[src/rtl/core_pkg.sv]
// Shared core datapath defaults and the forwarding-source record.
package core_pkg;

    localparam int unsigned CORE_XLEN = 32;
    localparam int unsigned CORE_RAW  = 5;

    typedef struct packed {
        logic                 valid;
        logic [CORE_RAW-1:0]  rd;
        logic                 reg_write;
        logic                 data_valid;
        logic [CORE_XLEN-1:0] data;
    } fwd_src_t;

endpackage

[src/rtl/core_ex_fwd_sel.sv]
// Per-operand forwarding priority select: EM register, then sources 0..NSRC-1, then RF.
module core_ex_fwd_sel
    import core_pkg::*;
#(
    parameter int unsigned XLEN = CORE_XLEN,
    parameter int unsigned NSRC = 2,
    parameter int unsigned RAW  = CORE_RAW
) (
    input  logic [RAW-1:0]       rs,
    input  logic [XLEN-1:0]      rf_value,
    input  logic                 em_valid,
    input  logic                 em_reg_write,
    input  logic [RAW-1:0]       em_rd,
    input  logic [XLEN-1:0]      em_result,
    input  logic [NSRC-1:0]      fwd_valid,
    input  logic [NSRC*RAW-1:0]  fwd_rd,
    input  logic [NSRC-1:0]      fwd_reg_write,
    input  logic [NSRC-1:0]      fwd_data_valid,
    input  logic [NSRC*XLEN-1:0] fwd_data,
    output logic [XLEN-1:0]      value,
    output logic                 hazard
);

    logic found;

    always_comb begin
        value  = rf_value;
        hazard = 1'b0;
        found  = 1'b0;
        if (rs == '0) begin
            value = '0;
        end else begin
            if (em_valid && em_reg_write && em_rd == rs) begin
                value = em_result;
                found = 1'b1;
            end
            // First match ends the search; a pending load there blocks older sources.
            for (int unsigned i = 0; i < NSRC; i++) begin
                if (!found && fwd_valid[i] && fwd_reg_write[i] &&
                    fwd_rd[i*RAW +: RAW] == rs) begin
                    found = 1'b1;
                    value = fwd_data[i*XLEN +: XLEN];
                    if (!fwd_data_valid[i])
                        hazard = 1'b1;
                end
            end
        end
    end

endmodule

[src/rtl/core_ex_fwd_stage.sv]
// EX stage operand forwarding, hazard stall and EX/MEM pipeline register.
module core_ex_fwd_stage
    import core_pkg::*;
#(
    parameter int unsigned XLEN = CORE_XLEN,
    parameter int unsigned NSRC = 2,
    parameter int unsigned RAW  = CORE_RAW
) (
    input  logic                 clk,
    input  logic                 rest,
    input  logic                 de_valid,
    output logic                 de_ready,
    input  logic [RAW-1:0]       de_rs1,
    input  logic [RAW-1:0]       de_rs2,
    input  logic                 de_rs1_valid,
    input  logic                 de_rs2_valid,
    input  logic [XLEN-1:0]      de_rs1_value,
    input  logic [XLEN-1:0]      de_rs2_value,
    input  logic [RAW-1:0]       de_rd,
    input  logic                 de_reg_write,
    input  logic [XLEN-1:0]      de_result,
    output logic [XLEN-1:0]      rs1_value,
    output logic [XLEN-1:0]      rs2_value,
    input  logic [NSRC-1:0]      fwd_valid,
    input  logic [NSRC*RAW-1:0]  fwd_rd,
    input  logic [NSRC-1:0]      fwd_reg_write,
    input  logic [NSRC-1:0]      fwd_data_valid,
    input  logic [NSRC*XLEN-1:0] fwd_data,
    input  logic                 flush_en,
    output logic                 em_valid,
    output logic                 em_start_handle,
    input  logic                 em_ready,
    output logic [RAW-1:0]       em_rd,
    output logic                 em_reg_write,
    output logic [XLEN-1:0]      em_result,
    output logic [31:0]          stall_cnt
);

    logic hazard_rs1;
    logic hazard_rs2;
    logic hazard;
    logic adv;
    logic accept;

    core_ex_fwd_sel #(.XLEN(XLEN), .NSRC(NSRC), .RAW(RAW)) u_sel_rs1 (
        .rs             (de_rs1),
        .rf_value       (de_rs1_value),
        .em_valid       (em_valid),
        .em_reg_write   (em_reg_write),
        .em_rd          (em_rd),
        .em_result      (em_result),
        .fwd_valid      (fwd_valid),
        .fwd_rd         (fwd_rd),
        .fwd_reg_write  (fwd_reg_write),
        .fwd_data_valid (fwd_data_valid),
        .fwd_data       (fwd_data),
        .value          (rs1_value),
        .hazard         (hazard_rs1)
    );

    core_ex_fwd_sel #(.XLEN(XLEN), .NSRC(NSRC), .RAW(RAW)) u_sel_rs2 (
        .rs             (de_rs2),
        .rf_value       (de_rs2_value),
        .em_valid       (em_valid),
        .em_reg_write   (em_reg_write),
        .em_rd          (em_rd),
        .em_result      (em_result),
        .fwd_valid      (fwd_valid),
        .fwd_rd         (fwd_rd),
        .fwd_reg_write  (fwd_reg_write),
        .fwd_data_valid (fwd_data_valid),
        .fwd_data       (fwd_data),
        .value          (rs2_value),
        .hazard         (hazard_rs2)
    );

    always_comb begin
        hazard   = (de_rs1_valid && hazard_rs1) || (de_rs2_valid && hazard_rs2);
        adv      = !em_valid || em_ready;
        de_ready = adv && !hazard && !flush_en;
        accept   = de_ready && de_valid;
    end

    always_ff @(posedge clk) begin
        if (rest) begin
            em_valid        <= 1'b0;
            em_start_handle <= 1'b0;
            em_rd           <= '0;
            em_reg_write    <= 1'b0;
            em_result       <= '0;
            stall_cnt       <= '0;
        end else begin
            // Payload follows adv alone; only em_valid is qualified by accept.
            if (adv) begin
                em_valid     <= accept;
                em_rd        <= de_rd;
                em_reg_write <= de_reg_write;
                em_result    <= de_result;
            end else if (flush_en) begin
                em_valid <= 1'b0;
            end
            em_start_handle <= accept;
            if (de_valid && hazard && !flush_en && stall_cnt != '1)
                stall_cnt <= stall_cnt + 32'd1;
        end
    end

endmodule

[config.mk]
export PLATFORM = asap7
export DESIGN_NAME = core_ex_fwd_stage
export DESIGN_NICKNAME = d
export VERILOG_FILES = /design/src/rtl/core_pkg.sv /design/src/rtl/core_ex_fwd_sel.sv /design/src/rtl/core_ex_fwd_stage.sv
export SDC_FILE = /design/constraint.sdc
export NUM_CORES = 1
export LEC_CHECK = 0
export BUFFER_PORTS_ARGS = -buffer_cell BUFx2_ASAP7_75t_R
export CAP_MARGIN = 20
export CORE_MARGIN = 1
export CORE_UTILIZATION = 54
export CORNER = WC
export CTS_CLUSTER_SIZE = 10
export DETAILED_ROUTE_END_ITERATION = 10
export GPL_TIMING_DRIVEN = 0
export HOLD_SLACK_MARGIN = 15.0
export MAX_ROUTING_LAYER = M5
export PLACE_DENSITY = 0.95
export SYNTH_ARGS = -nofsm -noshare
export SYNTH_HDL_FRONTEND = slang
export SYNTH_SLANG_ARGS = --single-unit
export TNS_END_PERCENT = 30
[constraint.sdc]
# times in ps, capacitances in fF
create_clock -name clk -period 960 [get_ports clk]
set_input_delay 0 -clock clk [delete_from_list [all_inputs] [get_ports clk]]
set_output_delay 0 -clock clk [all_outputs]
set_load 5 [all_outputs]
==> key figures, run 1 <==
Status
  – Outcome: completed

Clock tree
  – Num CTS Buffers: 9
  – Clk sink count: 72
  – Setup Buffers After CTS: 0
  – CTS tree: done
  – Clock tree buffer depth: 2
  – Worst-path clk slew: 38 ps
  – Clock Root Buffer: BUFx4
  – Clock Latency Late Sink: 96 ps
  – # H-tree levels: 3

Yosys
  – Avg Synthesized Cell Area: 0.113 um2
  – Post-synth ARST share: 0%
  – Synth area leader: DFFHQNx1
  – Xor/xnor cell area share of the yosys netlist: 3.74%
  – Commonest cells in the synthesized netlist: BUFx2 (107), AND3x1 (89), INVx1 (83)
  – Yosys warns: 1
  – Simple-gate area share of the yosys netlist: 27.6%
  – Post-Synthesis Cell Area: 98.5 um2
  – Syn Nets: 1073
  – Post-Syn Instances: 874
  – Unique masters post-synth: 40
  – Post-synthesis compound-gate area fraction: 34.7%
  – Adder-Cell Fraction of Synth Area: 0%
  – Largest family of logic cells by synthesized area: compound AO/OA/AOI/OAI gates
  – #FFs+latches synth: 72
  – Synth top area share: 21.3%
  – Synth area leaders: DFFHQNx1 (21%), OA211x2 (9.4%), BUFx2 (7.9%)
  – Sequential cell area fraction in the yosys report: 21.3%
  – Top FF cell, synth: DFFHQNx1
  – Top-count cell post-synth: BUFx2

Place
  – Port bufs: 334
  – Hpwl dp: 2.79 mm
  – Worst slack, placed: 331 ps
  – RD Place Congestion: 0.725
  – Area post-placement: 126 um2

STA
  – # setup viols final: 0
  – Max Slew Vio Count: 0
  – Clock Skews: 6.27 ps
  – Slew margin rel.: 58.4%
  – Hold violation count in the final report: 0
  – Post-route setup TNS: 0 ps
  – Tmin final: 706 ps
  – Fmax: 1420 MHz
  – Worst Tran Pin Value: 133 ps
  – Worst Slack Setup Final: 254 ps
  – Fin crit share: 73.6%
  – RSZ-0062 raised after global routing: no
  – Hold Slack: 22.0 ps

Worst setup path
  – Origin of the critical flop-to-flop path: stall_cnt[10]$_SDFFE_PP0P_
  – CP Cell Sequence: OR2x2, AND4x1, AND3x1, BUFx2, NOR2x1, AO32x1, BUFx2, OR3x1, INVx1, BUFx2
  – Critical setup path kind: register to primary output
  – Worst path max stage delay: 121 ps
  – Startpoint types: register
  – Slowest CP cell: DFFHQNx1
  – CP max FO: 10
  – CP Capture Type: primary output
  – Most frequent CP cell: BUFx2
  – Worst path bufs/invs: 4
  – Crit path launch: em_rd[4]$_SDFFE_PP0P_
  – Required time worst endpoint: 960 ps
  – Cell family with most CP delay: simple AND/OR/NAND/NOR gates
  – CP arrival: 706 ps

Global route
  – Global Route Usage Sum: 22.8%
  – GRT Max-Usage Layer: M2
  – M4 usage: 6.57%
  – GR Util M2: 35.7%
  – GRT M3 Usage: 35.3%
  – Pin count of the biggest net entering global routing: 13
  – Total global routing overflow: 0
  – First-pass GRT wire length: 5.36 mm
  – Number of global-route vias before repair: 9970

Power and ir drop
  – Logic gate share of total power: 35.7%
  – Clock power frac: 29.3%
  – Net switching power: 0.0678 mW
  – Static leakage: 1760 nW
  – Sw frac: 31.6%
  – Int Power: 0.145 mW
  – Reg power frac: 35.1%
  – Power per Cell Area: 1600 nW/um2
  – VDD IR-drop max: 0.00103 V

Worst hold path
  – Hold Crit Start: de_rs2_valid
  – Hold WC Path Type: input port to register

Layout
  – Layout Nets: 1505
  – Design area: 134 um2
  – Sequential cell area: 21.0 um2
  – Number of inserted diodes: 0
  – Fill cells: 866
  – Area Overhead vs Synth: 36.5%
  – Multi-input gate area: 65.1 um2
  – Fraction of layout cells with a size suffix above 1: 61.9%
  – Post-layout util: 75.6%

Floorplanning
  – Die width: 15.5 um
  – Row count: 49
  – Initial Util: 55.4%
  – I/O pins: 336
  – Chip height: 15.5 um
  – Full die area: 240 um2
  – Core footprint: 178 um2

Detailed routing
  – Initial detailed-routing violation count: 238
  – DRT M2 WL: 1.08 mm
  – Final WL: 3.61 mm
  – Final ANT Viol Nets: 0
  – DR vias: 10900
  – Vias/cell: 7.72
  – Wire per inst: 2.56 um
  – WL M3: 1.69 mm
  – M4 wire length: 563 um
  – Initial DRT Pass Iterations: 4
  – DRC: 0

Run
  – MaxCap Viol Count: 0
==> repair_timing <==
item,in CTS,in global routing
endpoints found under the hold margin,50,0
gates resized for setup,0,0
hold buffers,87,0
==> power by group through the flow <==
stage / combinational [mW] / sequential (mW) / clock [mW]
2_1_floorplan: 0.0450 / 0.0773 / 0
3_3_place_gp: 0.0699 / 0.0778 / 0
3_5_place_dp: 0.0705 / 0.0778 / 0
4_1_cts: 0.0754 / 0.0752 / 0.0624
5_1_grt: 0.0785 / 0.0754 / 0.0649
6_report: 0.0765 / 0.0753 / 0.0628
==> cells by family (layout without fill, tap and decap cells) <==
group / Yosys count / in the layout
AOI/OAI and AO/OA: 287 / 287
xor gates and xnor gates: 23 / 23
buffers and inverters: 198 / 635
DFF: 72 / 72
and+or+nand+nor: 294 / 294
==> through the flow <==
step / std cells / power (mW)
floorplan: 874 / 0.122
global placement: 1306 / 0.148
detailed placement: 1306 / 0.148
CTS: 1409 / 0.213
global route: 1409 / 0.219
finish: 1409 / 0.215
==> worst min-delay path: stages <==
cell     delay, ps
BUFx2           26
OAI21x1         15
NOR3x1          19
AOI22x1         28
OR3x1           37
AOI21x1         15
==> cell usage in the layout (no fill, tap or decap), types with 5 or more instances in the layout <==
master    instances
AND2x2           38
AND3x1           89
AND4x1           11
AO21x1           54
AOI211x1          7
AOI21x1          35
AOI221x1         31
BUFx2           528
BUFx4             9
BUFx4f            5
BUFx6f            5
DFFHQNx1         72
INVx1            83
NAND2x1          59
NOR2x1           16
OA211x2          79
OA21x2           71
OR2x2            36
OR3x1            10
OR4x1             8
OR5x1             7
XNOR2x2          18
XOR2x2            5
==> sequential cells by signal (all words and copies together), names as in the netlist <==
register	count
em_rd	5
em_reg_write	1
em_result	32
em_start_handle	1
em_valid	1
stall_cnt	32
==> layer usage <==
metal / vias to the layer above / share of wire (%)
M7: - / 0
M6: 0 / 0
M5: 0 / 7.6
M4: 256 / 16
M3: 1196 / 47
M2: 5504 / 30
M1: 3921 / -
==> worst paths after layout <==
| kind | end | slack (ps) | depth (start not counted) |
|---|---|---|---|
| setup / recovery | de_ready | 254 | 10 |
| hold / removal | stall_cnt[27]$_SDFFE_PP0P_ | 22 | 6 |
| setup reg to reg | stall_cnt[14]$_SDFFE_PP0P_ | 317 | 8 |
| hold reg to reg | stall_cnt[27]$_SDFFE_PP0P_ | 85 | 1 |
==> final cells by class <==
class / instances / area share [%]
multi-input combinational: 604 / 48.4
timing repair buffer: 421 / 22.8
sequential: 72 / 15.6
inverter: 83 / 2.70
clock inverter: 1 / 0.0759
buffer: 115 / 6.56
clock buffer: 15 / 1.68
tap: 98 / 2.13
Note: power is estimated with default switching activity, not from simulation.
==> run 2, diff against run 1 <==
- CORE_UTILIZATION: 54 -> 50
- PLACE_DENSITY: 0.95 -> 0.92
- clock period: 960 -> 700 ps (I/O delays scaled with it)
==> key figures, run 2 (synthesis gave the netlist of run 1 again) <==
STA
  – Post-route setup TNS: 0 ps
  – RSZ-0062 raised after global routing: no
  – # setup viols final: 0
  – Hold violation count in the final report: 0
  – Fmax: 1470 MHz
  – Clock Skews: 7.35 ps
  – Fin crit share: 97.0%
  – Max Slew Vio Count: 0
  – Worst Tran Pin Value: 128 ps
  – Slew margin rel.: 59.9%
  – Tmin final: 679 ps

Layout
  – Area Overhead vs Synth: 36.5%
  – Most frequent cells in the layout: BUFx2 (533), AND3x1 (89), INVx1 (83), OA211x2 (79), DFFHQNx1 (72)
  – Commonest non-fill, non-tap cell in the layout: BUFx2
  – Final cell count without fillers: 1418
  – Biggest registers after layout: em_result (32), stall_cnt (32), em_rd (5)
  – Multi-input gate area: 65.1 um2
  – Sequential cell area: 21.0 um2
  – Fraction of layout cells with a size suffix above 1: 62.0%
  – Post-layout util: 69.8%
  – Layout Nets: 1510
  – Fill cells: 1010
  – Number of inserted diodes: 0

Clock tree
  – Clock Root Buffer: BUFx4
  – Clock Latency Late Sink: 97 ps
  – Clk sink count: 72
  – Worst-path clk slew: 39 ps
  – # H-tree levels: 3
  – CTS tree: done
  – Num CTS Buffers: 9
  – Clock tree buffer depth: 2

Detailed routing
  – Final ANT Viol Nets: 0
  – DRC: 0
  – Wire per inst: 2.52 um
  – Vias/cell: 7.51
  – Final WL: 3.57 mm
  – Initial DRT Pass Iterations: 4
  – Initial detailed-routing violation count: 202
  – DR vias: 10600

Worst setup path
  – CP max FO: 10
  – Worst path max stage delay: 116 ps
  – CP Cell Sequence: OR2x2, AND4x1, AND3x1, BUFx2, NOR2x1, AO32x1, BUFx3, OR3x1, INVx1, BUFx2
  – Startpoint types: register
  – Worst path bufs/invs: 4
  – Slowest CP cell: DFFHQNx1
  – CP Capture Type: primary output
  – Critical setup path kind: register to primary output
  – Cell family with most CP delay: simple AND/OR/NAND/NOR gates
  – Most frequent CP cell: BUFx2
  – Required time worst endpoint: 700 ps
  – CP arrival: 679 ps

Place
  – Port bufs: 334
  – Hpwl dp: 2.83 mm
  – RD Place Congestion: 0.716
  – Placed cell count: 1310

Floorplanning
  – Core footprint: 193 um2
  – I/O pins: 336
  – Chip height: 16.0 um
  – Row count: 51
  – Full die area: 257 um2
  – Die width: 16.0 um
  – Initial Util: 51.1%

Power and ir drop
  – Sw frac: 34.6%
  – Net switching power: 0.0946 mW
  – VDD IR-drop max: 0.00103 V
  – Static leakage: 1750 nW
  – Int Power: 0.177 mW
  – Clock power frac: 24.2%
  – Logic gate share of total power: 38.2%
  – Power per Cell Area: 2040 nW/um2
  – Reg power frac: 37.6%

Worst hold path
  – Hold WC Path Type: input port to register

Global route
  – Number of global-route vias before repair: 9714
  – Global Route Usage Sum: 21.1%
  – First-pass GRT wire length: 5.29 mm
  – Total global routing overflow: 0
  – Pin count of the biggest net entering global routing: 14

Run
  – MaxCap Viol Count: 0

Status
  – Outcome: completed
run 2: cell count changes in the layout (fill, tap and decap cells not counted), sizes merged:
cell,change
INV,+3
CKINVDC,+1
BUF,+1
run 2: repair_timing:
| action | in CTS | in global routing |
|---|---|---|
| endpoints found under the setup margin | 0 | 1 |
| setup buffers | 0 | 5 |
| endpoints found under the hold margin | 50 | 0 |
| gates resized for setup | 0 | 1 |
| hold buffers | 87 | 0 |
run 2: tightest hold or removal path, delay by kind of cell:
kind	cells	cell delay, ps
AOI/OAI and AO/OA	3	58
and+or+nand+nor	2	55
buffers and inverters	1	27
run 2: stage by stage:
step                total power [mW]  setup WS [ps]  area, um2  hold WS (ps)
floorplan                      0.167            104       98.5          12.8
global placement               0.202           71.3        126          44.3
detailed placement             0.203           70.6        126          45.6
CTS                            0.272          0.356        134          15.7
global route                   0.280          0.485        134          18.4
finish                         0.274           21.3        134          22.3
run 2: final timing paths:
kind | start | endpoint | slack [ps] | cells after the start
max | em_rd[4]$_SDFFE_PP0P_ | de_ready | 21 | 10
min reg2reg | stall_cnt[27]$_SDFFE_PP0P_ | stall_cnt[27]$_SDFFE_PP0P_ | 86 | 1
max reg2reg | stall_cnt[10]$_SDFFE_PP0P_ | stall_cnt[14]$_SDFFE_PP0P_ | 60 | 8
min | de_rs2_valid | stall_cnt[27]$_SDFFE_PP0P_ | 22 | 6
run 2: final cells by class:
cell class | instances | area share (%)
Clock inverter | 5 | 0.499
Buffer | 115 | 6.57
Multi-Input combinational cell | 604 | 48.4
Timing Repair Buffer | 426 | 23.1
Clock buffer | 11 | 0.889
Inverter | 83 | 2.70
Sequential cell | 72 | 15.6
Tap cell | 102 | 2.21
run 2: per-layer routing:
metal,GRT usage (%),vias up,wire length (um)
M1,-,3931,-
M3,32.2,1077,1650
M4,6.08,215,552
M7,-,-,0
M6,-,0,0
M2,34.4,5420,1130
M5,6.58,0,239
run 2: power by group through the flow:
| stage | Combinational (mW) | Sequential [mW] | Clock, mW |
|---|---|---|---|
| 3_3_place_gp | 0.0955 | 0.107 | 0 |
| 3_5_place_dp | 0.0963 | 0.107 | 0 |
| 5_1_grt | 0.107 | 0.103 | 0.0691 |
| 4_1_cts | 0.103 | 0.103 | 0.0661 |
| 2_1_floorplan | 0.0614 | 0.106 | 0 |
| 6_report | 0.104 | 0.103 | 0.0663 |
==> run 3, diff against run 2 <==
- clock period: 700 -> 760 ps (I/O delays scaled with it)
==> key figures, run 3 (synthesis gave the netlist of run 1 again) <==
Floorplanning
  – Core footprint: 193 um2
  – Die width: 16.0 um
  – Row count: 51
  – Full die area: 257 um2
  – Initial Util: 51.1%
  – I/O pins: 336
  – Chip height: 16.0 um

Global route
  – Total global routing overflow: 0
  – First-pass GRT wire length: 5.29 mm
  – Pin count of the biggest net entering global routing: 14
  – Global Route Usage Sum: 21.1%
  – Number of global-route vias before repair: 9714

Worst setup path
  – CP max FO: 10
  – Slowest CP cell: DFFHQNx1
  – CP arrival: 700 ps
  – CP Cell Sequence: XOR2x2, AND4x1, AND3x1, BUFx2, NOR2x1, AO32x1, BUFx2, OR3x1, INVx1, BUFx2
  – Worst path max stage delay: 113 ps
  – CP Capture Type: primary output
  – Most frequent CP cell: BUFx2
  – Required time worst endpoint: 760 ps
  – Critical setup path kind: register to primary output
  – Startpoint types: register
  – Cell family with most CP delay: buffers and inverters
  – Worst path bufs/invs: 4

STA
  – Max Slew Vio Count: 0
  – Fmax: 1430 MHz
  – Post-route setup TNS: 0 ps
  – Hold Slack: 21.1 ps
  – Slew margin rel.: 60.6%
  – # setup viols final: 0
  – RSZ-0062 raised after global routing: no
  – Tmin final: 700 ps
  – Clock Skews: 7.28 ps
  – Hold violation count in the final report: 0
  – Worst Tran Pin Value: 126 ps
  – Fin crit share: 92.1%

Detailed routing
  – Final WL: 3.57 mm
  – DRC: 0
  – DR vias: 10600
  – Final ANT Viol Nets: 0
  – WL M3: 1.64 mm
  – Initial detailed-routing violation count: 150
  – DRT M2 WL: 1.13 mm
  – Wire per inst: 2.53 um
  – M4 wire length: 553 um
  – Initial DRT Pass Iterations: 4
  – Vias/cell: 7.50

Power and ir drop
  – Power per Cell Area: 1880 nW/um2
  – Final Power: 0.252 mW
  – Logic gate share of total power: 38.1%
  – Reg power frac: 37.7%
  – VDD IR-drop max: 0.000950 V
  – Int Power: 0.163 mW
  – Net switching power: 0.0871 mW
  – Sw frac: 34.6%
  – Clock power frac: 24.2%
  – Static leakage: 1740 nW

Place
  – Port bufs: 334
  – RD Place Congestion: 0.716
  – Hpwl dp: 2.83 mm

Clock tree
  – CTS tree: done
  – # H-tree levels: 3
  – Clock tree buffer depth: 2
  – Clock Root Buffer: BUFx4
  – Clock Latency Late Sink: 96 ps
  – Post_cts resized: 0
  – Num CTS Buffers: 9
  – Clk sink count: 72
  – Setup Buffers After CTS: 0
  – Worst-path clk slew: 36 ps

Layout
  – Number of inserted diodes: 0
  – Commonest non-fill, non-tap cell in the layout: BUFx2
  – Fill cells: 1019
  – Most frequent cells in the layout: BUFx2 (529), AND3x1 (89), INVx1 (83), OA211x2 (79), DFFHQNx1 (72)
  – Post-layout util: 69.6%
  – Fraction of layout cells with a size suffix above 1: 61.9%
  – Biggest registers after layout: em_result (32), stall_cnt (32), em_rd (5)
  – Area Overhead vs Synth: 36.1%
  – Layout Nets: 1505

Status
  – Outcome: completed

Worst hold path
  – Hold WC Path Type: input port to register

Run
  – MaxCap Viol Count: 0
[run 3: metal layers]
metal,global-route usage (%),up-vias,part of all wire [%]
M6,-,0,0
M3,32.2,1069,46
M2,34.4,5387,32
M7,-,-,0
M1,-,3921,-
M4,6.08,224,15
M5,6.58,0,6.8
[run 3: timing repair]
action,4_1_cts,5_1_grt
hold endpoints to repair,50,0
hold buffers,87,0
setup endpoints to repair,0,0
[run 3: stage by stage]
step                worst slack (ps)  instances  instance area [um2]
floorplan                        164        874                 98.5
global placement                 131       1310                  126
detailed placement               131       1310                  126
CTS                             60.4       1413                  134
global route                    38.1       1413                  134
finish                          60.4       1413                  134
[run 3: area by class of cell]
cell class	instances	area, um2	area share [%]
multi-input combinational	604	65.1	48.5
timing repair buffer	421	30.7	22.9
sequential	72	21.0	15.7
buffer	115	8.82	6.58
inverter	83	3.63	2.71
tap	102	2.97	2.22
clock buffer	11	1.20	0.892
clock inverter	5	0.671	0.500
[run 3: worst min-delay path, stage by stage]
cell and delay [ps]:
BUFx2 27, OAI21x1 15, NOR3x1 19, AOI22x1 28, OR3x1 36, AOI21x1 14
[run 3: power by group through the flow]
stage	registers, mW	logic [mW]	clock network (mW)
global placement	0.0982	0.0880	0
floorplan	0.0976	0.0566	0
CTS	0.0948	0.0948	0.0609
detailed placement	0.0983	0.0888	0
global route	0.0950	0.0984	0.0637
finish	0.0949	0.0958	0.0610
[run 3: worst paths after layout]
kind | startpoint | endpoint | slack, ps | cells after the start
worst max-delay path | em_rd[3]$_SDFFE_PP0P_ | de_ready | 60 | 10
worst max register to register | stall_cnt[10]$_SDFFE_PP0P_ | stall_cnt[21]$_SDFFE_PP0P_ | 119 | 8
worst min register to register | stall_cnt[27]$_SDFFE_PP0P_ | stall_cnt[27]$_SDFFE_PP0P_ | 85 | 1
worst min-delay path | de_rs2_valid | stall_cnt[27]$_SDFFE_PP0P_ | 21 | 6
